$ cat src/rtl/link_token_node.sv
// link_token_node: token-ring forwarding stage; buffers upstream token beats,
// holds tokens addressed to this node for HOLD_CYCLES then stamps them, and
// forwards all other tokens unchanged to the downstream anchor.
// Ports:
//   i_clk, i_rstn                  clock, synchronous active-low reset
//   i_wen, i_token, i_clk_cnt, i_id    upstream token beat (no backpressure)
//   o_wen, o_token, o_clk_cnt, o_id    downstream token beat, one-cycle pulse
//   o_busy                         FSM not IDLE or FIFO non-empty
//   o_overflow                     sticky, a beat was dropped on a full FIFO
// Optional macro LINK_TOKEN_NODE_STATS_EN adds o_own_cnt, o_pass_cnt,
// o_drop_cnt (16-bit saturating counters).
module link_token_node #(
   parameter int ID          = 0,
   parameter int HOLD_CYCLES = 4,
   parameter int FIFO_DEPTH  = 2
) (
   input  logic        i_clk,
   input  logic        i_rstn,
   input  logic        i_wen,
   input  logic [31:0] i_token,
   input  logic [31:0] i_clk_cnt,
   input  logic [31:0] i_id,
   output logic        o_wen,
   output logic [31:0] o_token,
   output logic [31:0] o_clk_cnt,
   output logic [31:0] o_id,
   output logic        o_busy,
`ifdef LINK_TOKEN_NODE_STATS_EN
   output logic [15:0] o_own_cnt,
   output logic [15:0] o_pass_cnt,
   output logic [15:0] o_drop_cnt,
`endif
   output logic        o_overflow
);
   localparam int AW = $clog2(FIFO_DEPTH);
   typedef struct packed {
      logic [31:0] token;
      logic [31:0] clk_cnt;
      logic [31:0] id;
   } beat_t;
   typedef enum logic [1:0] {IDLE, HOLD, SEND} state_t;
   state_t        state_q, state_d;
   beat_t         mem_q [FIFO_DEPTH];
   logic [AW-1:0] wr_q, rd_q;
   logic [AW:0]   fcnt_q;
   beat_t         work_q, work_d, head;
   logic          own_q, own_d;
   logic [7:0]    hold_q, hold_d;
   logic          wen_q, wen_d;
   logic [31:0]   token_q, token_d, clk_q, clk_d, id_q, id_d;
   logic          ovf_q;
   logic          empty, full, pop, push, drop, head_own;
   assign empty    = fcnt_q == '0;
   assign full     = fcnt_q == (AW+1)'(FIFO_DEPTH);
   assign head     = mem_q[rd_q];
   assign head_own = head.id == 32'(ID);
   assign pop      = state_q == IDLE && !empty;
   // a full FIFO still accepts a beat when the head leaves in the same cycle
   assign push     = i_wen && (!full || pop);
   assign drop     = i_wen && full && !pop;
   always_ff @(posedge i_clk)
      if (push) mem_q[wr_q] <= beat_t'{i_token, i_clk_cnt, i_id};
   always_ff @(posedge i_clk)
      if (!i_rstn) begin
         wr_q   <= '0;
         rd_q   <= '0;
         fcnt_q <= '0;
      end else begin
         if (push) wr_q <= wr_q + AW'(1);
         if (pop) rd_q <= rd_q + AW'(1);
         fcnt_q <= fcnt_q + (AW+1)'(push) - (AW+1)'(pop);
      end
   always_ff @(posedge i_clk)
      if (!i_rstn) state_q <= IDLE;
      else state_q <= state_d;
   always_comb begin
      state_d = state_q;
      case (state_q)
         IDLE:    if (!empty) state_d = (head_own && HOLD_CYCLES != 0) ? HOLD : SEND;
         HOLD:    if (hold_q <= 8'd1) state_d = SEND;
         SEND:    state_d = IDLE;
         default: state_d = IDLE;
      endcase
   end
   always_comb begin
      work_d  = pop ? head : work_q;
      own_d   = pop ? head_own : own_q;
      hold_d  = (pop && head_own) ? 8'(HOLD_CYCLES) : (state_q == HOLD) ? hold_q - 8'd1 : hold_q;
      wen_d   = state_q == SEND;
      // owned tokens are stamped on the way out; foreign ones pass untouched
      token_d = wen_d ? (own_q ? work_q.token + 32'd1 : work_q.token) : token_q;
      clk_d   = wen_d ? (own_q ? work_q.clk_cnt + 32'(HOLD_CYCLES) : work_q.clk_cnt) : clk_q;
      id_d    = wen_d ? (own_q ? 32'(ID) + 32'd1 : work_q.id) : id_q;
   end
   always_ff @(posedge i_clk)
      if (!i_rstn) begin
         work_q  <= '0;
         own_q   <= 1'b0;
         hold_q  <= '0;
         wen_q   <= 1'b0;
         token_q <= '0;
         clk_q   <= '0;
         id_q    <= '0;
         ovf_q   <= 1'b0;
      end else begin
         work_q  <= work_d;
         own_q   <= own_d;
         hold_q  <= hold_d;
         wen_q   <= wen_d;
         token_q <= token_d;
         clk_q   <= clk_d;
         id_q    <= id_d;
         ovf_q   <= ovf_q | drop;
      end
   assign o_wen      = wen_q;
   assign o_token    = token_q;
   assign o_clk_cnt  = clk_q;
   assign o_id       = id_q;
   assign o_busy     = state_q != IDLE || !empty;
   assign o_overflow = ovf_q;
`ifdef LINK_TOKEN_NODE_STATS_EN
   logic [15:0] own_cnt_q, pass_cnt_q, drop_cnt_q;
   always_ff @(posedge i_clk)
      if (!i_rstn) begin
         own_cnt_q  <= '0;
         pass_cnt_q <= '0;
         drop_cnt_q <= '0;
      end else begin
         if (wen_d && own_q && ~&own_cnt_q) own_cnt_q <= own_cnt_q + 16'd1;
         if (wen_d && !own_q && ~&pass_cnt_q) pass_cnt_q <= pass_cnt_q + 16'd1;
         if (drop && ~&drop_cnt_q) drop_cnt_q <= drop_cnt_q + 16'd1;
      end
   assign o_own_cnt  = own_cnt_q;
   assign o_pass_cnt = pass_cnt_q;
   assign o_drop_cnt = drop_cnt_q;
`endif
endmodule

$ cat config.mk
export PLATFORM = asap7
export DESIGN_NAME = link_token_node
export DESIGN_NICKNAME = d
export VERILOG_FILES = /design/src/rtl/link_token_node.sv
export SDC_FILE = /design/constraint.sdc
export NUM_CORES = 1
export LEC_CHECK = 0
export ABC_CLOCK_PERIOD_IN_PS = 520
export BUFFER_PORTS_ARGS = -buffer_cell BUFx2_ASAP7_75t_R
export CAP_MARGIN = 5
export CORE_MARGIN = 1
export CORE_UTILIZATION = 29
export CORNER = TC
export CTS_CLUSTER_DIAMETER = 50
export CTS_CLUSTER_SIZE = 28
export DETAILED_ROUTE_END_ITERATION = 16
export GPL_ROUTABILITY_DRIVEN = 0
export PLACE_DENSITY = 0.52
export SYNTH_ARGS = -nofsm -noshare
export SYNTH_HDL_FRONTEND = slang
export SYNTH_SLANG_ARGS = --single-unit
$ cat constraint.sdc
# times in ps, capacitances in fF
create_clock -name i_clk -period 520 [get_ports i_clk]
set_input_delay 104 -clock i_clk [delete_from_list [all_inputs] [get_ports i_clk]]
set_output_delay 104 -clock i_clk [all_outputs]
set_load 1 [all_outputs]
# After elaboration in Yosys (flattened, before gate mapping)
# Memory sizes are Yosys's and may differ from the RTL's. A register that Yosys moved wholly into a read port is not among the register bits.
# Index checks and enable logic that the tools add are counted.
# totals
mem_bits_rw,192
wordCells,61
mem_count,1
latch_bits,0
input_bits,99
out_inout_bits,99
reg_bits,209
romBits,0
# op_classes
eq_ne,5
bitwise,2
addsub,7
n_mul,0
reduce_logical,17
order_cmp,1
n_mux,13
shifts,0
n_div,0
# mem_list
name,depth,width,read_ports,rd_ports_with_merged_regs,write_ports,line,source
mem_q,2,96,1,1,1,43,beat_t mem_q [FIFO_DEPTH];
# ops
op,count
2-to-1 mux 32 bit,3
"adder 32 x 1 -> 32 bit, second input constant",1
"adder 32 x 3 -> 32 bit, second input constant",1
logical NOT 32 bit,1
"less-or-equal comparator 8 x 1 -> 1 bit, second input constant",1
"subtractor 8 x 1 -> 8 bit, second input constant",1
2-to-1 mux 2 bit,3
2-to-1 mux 3 bit,2
logical AND 1 bit,5
"equality test 2 bit, second input constant",2
logical NOT 2 bit,2
2-to-1 mux 1 bit,4
"!= test 2 bit, second input constant",2
case mux 2 bit (2 select lines),1
nonzero test 2 bit,2
logical NOT 1 bit,3
"adder 1 bit, second input constant",2
adder 2 x 1 -> 2 bit,1
"equality test 2 x 1 -> 1 bit, second input constant",1
logical OR 1 bit,2
AND reduction 2 bit,1
OR reduction 2 bit,1
subtractor 2 x 1 -> 2 bit,1
inverter 1 bit,1
bitwise OR 1 bit,1

# Logic depth before layout (Yosys ltp)
# logic_depth
word_depth,7
mapped_depth,8
ltp_nobuf,5

# Least setup slack after synthesis
# OpenSTA, ideal clock, no wires.
# synth_path
path_type,register -> register
startpoint,register own_q
endpoint,"register token_q[22], in the netlist o_token[22]"
path_stages_with_launch,9
path_slack_ps,216.1
period_less_slack_ps,303.9
setup_time_ps,18.4
arrival_ps,285.6
path_buffers,3
path_cell_list,DFFHQNx1 BUFx6f OR4x1 BUFx6f OR4x1 BUFx6f OR3x1 XOR2x2 AO22x2
# synth_via
elab_chain_cells,1
# synth_lines
item,line,source
start: declaration,47,"logic own_q, own_d;"
start signal: assignment,107,own_q <= own_d;
2-to-1 mux 32 bit,91,token_d = wen_d ? (own_q ? work_q.token + 32'd1 : work_q.token) : token_q;
end signal: assignment,110,token_q <= token_d;
end: declaration,50,"logic [31:0] token_q, token_d, clk_q, clk_d, id_q, id_d;"
# No other way between the ends.
# A chain may end at the register's enable or synchronous reset.

# Final worst setup path
# layout_path
startpoint,register state_q[1]
endpoint,memory mem_q[0][19] (netlist bit)
# layout_via
elab_chain_cells,6
# layout_lines
item,line,source
start: declaration,42,"state_t state_q, state_d;"
start signal: assignment,75,else state_q <= state_d;
logical NOT 2 bit,57,assign pop = state_q == IDLE && !empty;
logical AND 1 bit,57,
logical OR 1 bit,59,assign push = i_wen && (!full || pop);
logical AND 1 bit,59,
2-to-1 mux 1 bit,62,"if (push) mem_q[wr_q] <= beat_t'{i_token, i_clk_cnt, i_id};"
2-to-1 mux 1 bit (not written as such),62,
end: declaration,43,
# No other way between the ends.

==> run summary <==
The run gives 0 as the final number of max-transition violations. The worst hold path depth is 2, and the row count is 107. Placed cell area: 261 um^2.

The setup path with the least slack is of type flop to flop. For the slack of the worst reg-to-reg path, the log shows 112 ps. The ratio of total power to cell area works out to 10300 mW/mm^2.

The total area inside the core boundary comes to 841 um^2. The data arrival time of the worst path is 490 ps. Derived from the worst setup path, the maximum achievable clock frequency is 2450 MHz. The synthesized design spends more area on one cell type than any other, namely DFFHQNx1_ASAP7_75t_R. Number of global-route vias before repair: 14800.

The most frequently used cell type in the post-synthesis netlist was DFFHQNx1_ASAP7_75t_R. The finished cells cover 268 um^2. Final cell count without fillers: 2135. The run finished with clean final reports. Summed over all nets, the half-perimeter wirelength after detailed placement is 3980 um. The run gives 10.8 ps as the worst clock skew. Walking the worst path, the cells encountered are AOI21x1, AO21x1, NOR2x1, BUFx10, NOR2x1, AO21x1.

The filler cell count in the final layout is 3853, and the maximum number of pins on one net before global-route repair is 70. The final number of hold-violating endpoints is 0, and the average cell area after synthesis is 0.140 um^2. After detailed routing, the number of vias per cell comes to 7.48.

The destination of the worst hold path is mem_q[1][50]. The transition at the pin with the smallest max-transition slack is 204 ps. The peak fanout along the critical path came out at 59.

At the later pin of the worst-skew pair, clock insertion delay measures 96 ps. In this run the worst hold path is classified as input pin to flop. The global-route usage over all layers is 6.96%, and the hold-fix buffer count after cts is 0. The type of destination of the critical path is a flop.

Wire length of the first global-routing pass: 8590 um. In this run the most critical hold path is launched from i_clk_cnt[18]. The number of DRC markers in iteration 0 is 271, and the post-CTS setup buffer count is 0. The post-detailed-route wirelength per cell is 2.71 um, and the max-cap violation count is 0.

Before antenna repair, the detailed router went through 4 iterations. The die covers 972 um^2. The share of the Yosys chip area taken by registers is 47.5%.

The run gives 0 as the quantity of gates resized following cts. The cell at the root of the clock tree was BUFx8_ASAP7_75t_R. The launching point of the worst reg2reg path is state_q[1]. The routed layout has 16000 vias. The top cell family by delay on the critical path is simple AND/OR/NAND/NOR gates.

After layout, the minimum clock period comes to 408 ps. From bottom edge to top edge, the die measures 31.2 um. The horizontal die dimension is 31.2 um. TritonCTS built the clock tree. The commonest cells after synthesis are 402 x DFFHQNx1_ASAP7_75t_R, 225 x AO21x1_ASAP7_75t_R, 206 x NOR2x1_ASAP7_75t_R. Cells with a size suffix above 1 make up 29.2% of the layout.

The run gives 0 as the post-route antenna net violation count. The run gives 113 um^2 as the area taken by multi-input logic gates. By area the synthesized netlist is led by DFFHQNx1_ASAP7_75t_R 47%, AO21x1_ASAP7_75t_R 8.0%, NOR2x1_ASAP7_75t_R 7.3%, AOI211x1_ASAP7_75t_R 6.3%, OA211x2_ASAP7_75t_R 5.1%.

The run gives 1 as the CTS H-tree depth. Setup repair after global routing left no endpoint under its margin. After layout, the worst path uses 78.5% of the clock period. At the worst endpoint, the required time is 601 ps. Including well taps, the total number of placed cells is 2109.

The critical-path cell with the highest stage delay is DFFHQNx1_ASAP7_75t_R. 0 antenna diodes ended up in the layout. The endpoint identified for the worst register-to-register timing path is mem_q[0][19]. Effective utilization at floorplan: 29.4%. The number of buffer and inverter instances along the worst setup path was 1; the maximum resistive drop on vdd was 3210 uV. Measured in cells, the most critical reg-to-reg path has a length of 6. Counting along the longest clock path gives a buffer depth of 3. Of the total synthesized cell area, the portion taken by full adders, half adders and majority gates is 0%. The synthesized design contains 402 register bits. The number of nets handed over by synthesis was 1857. The tools report the storage element area as 117 um^2.

The post-synthesis cell type count was 32; the total of endpoints with negative setup slack in the final report was 0. Summing the areas of all compound-gate instances in the mapped netlist gives 24.9% of the synthesized area. The category of the worst setup path launch point was a flop.

The tools report the count of unresolved DRC violations after routing as 0. The top-area cell type share of the netlist area was 47.5%. In this run the cell area of the synthesized design comes to 247 um^2. The quantity of I/O buffers inserted on ports was 197; the total detailed-routing wirelength was 5790 um. For this run, the post-layout net count is 1960. For this run the aggregate overflow at the end of global routing stands at 0. Pin placement for this block handled 198 I/O pins.

Counting every instance in the synthesized netlist gives 1758. After synthesis, the largest family of logic cells by area is compound AO/OA/AOI/OAI gates. After clock tree synthesis, the clock-pin slew on the worst setup and hold paths is 22 ps. After Yosys synthesis, XOR and XNOR cells account for 1.49% of the synthesized area. The worst pin sits at a relative slew slack of 36.4%. The number of warnings reported in the yosys synthesis log was 1.

The async set-reset flop share out of synthesis was 0%. For this run, the leading register cell type out of synthesis is DFFHQNx1_ASAP7_75t_R. The static leakage is 0.227 uW. The startpoint of the worst setup timing path is state_q[1]. In the final timing run, aggregate negative setup slack is 0 ps. The largest single stage delay on the critical path is 90 ps.

The signed area change from the synthesized netlist to the final layout is 8.53%. Number of buffers created by CTS: 18. After Yosys synthesis, and, or, nand and nor cells account for 19.4% of the synthesized area. The tools report the number of clock sinks as 402.
==> worst max-delay path by stage <==
stage | end | slack (ps) | cells after the start
4_1_cts | o_busy | 142 | 4
3_5_place_dp | mem_q[0][33] | 147 | 6
5_1_grt | mem_q[0][19] | 101 | 6
2_1_floorplan | o_token[22] | 216 | 8
3_3_place_gp | mem_q[0][33] | 152 | 6
6_report | mem_q[0][19] | 112 | 6
==> stage by stage <==
step                setup WS, ps  utilization (%)  hold slack (ps)  total power, uW
floorplan                    216                -             50.6             2130
global placement             152             31.1             52.7             2260
detailed placement           147             31.1             52.8             2270
CTS                          142             31.9             22.9             2790
global route                 101             31.9             24.0             2870
finish                       112             31.9             31.0             2770
==> cell families (layout without fill, tap and decap cells) <==
family / after synthesis / count (layout)
AOI/OAI and AO/OA: 529 / 529
and+or+nand+nor: 528 / 528
DFF: 402 / 402
buffers and inverters: 276 / 385
xor gates and xnor gates: 23 / 23
==> metal layers <==
layer,track usage [%],up-vias,part of all wire (%),wire [um]
M3,14.5,640,48,2800
M1,-,6264,-,-
M5,1.48,0,3.0,176
M4,1.60,143,6.4,372
M2,16.2,8931,42,2450
M6,0,0,0,0
M7,0,-,0,0
==> cell usage in the layout (no fill, tap or decap), drive strengths merged <==
master   synthesis  final
AND4            25     25
XOR2            15     15
NAND3            4      4
OR2             98     98
INV            137    137
DFFHQN         402    402
AND5            10     10
OAI21           14     14
AO22             6      6
NOR2           206    206
OR3             41     41
XNOR2            8      8
OR5              8      8
AOI21            8      8
AO32            29     29
OAI22           22     22
OA21            17     17
OA211          108    108
NOR3             3      3
AO221            7      7
NAND2           34     34
CKINVDC          0      1
OA31             2      2
AND2            46     46
AOI211          89     89
AOI221           2      2
AND3            34     34
OR4             19     19
BUF            139    247
AO21           225    225
==> power by group <==
part / switching, uW / internal [uW]
combinational: 408 / 384
clock: 301 / 247
sequential: 185 / 1240
==> state kept, by name, indices dropped and copies added, names as in the netlist, named ones only <==
signal and flops:
o_wen 1, rd_q 1, mem_q 192, o_overflow 1, wr_q 1, work_q 96
o_token 32, state_q 2, o_id 32, fcnt_q 2, own_q 1, o_clk_cnt 32
hold_q 8
==> layout make-up <==
cell class                      count  area share, %
Sequential cell                   402           43.8
Clock buffer                       25           2.27
Timing Repair Buffer              222           6.46
Inverter                          137           2.26
Tap cell                          268           2.92
Clock inverter                      1          0.152
Multi-Input combinational cell   1080           42.2
Note: power is estimated with default switching activity, not from simulation.
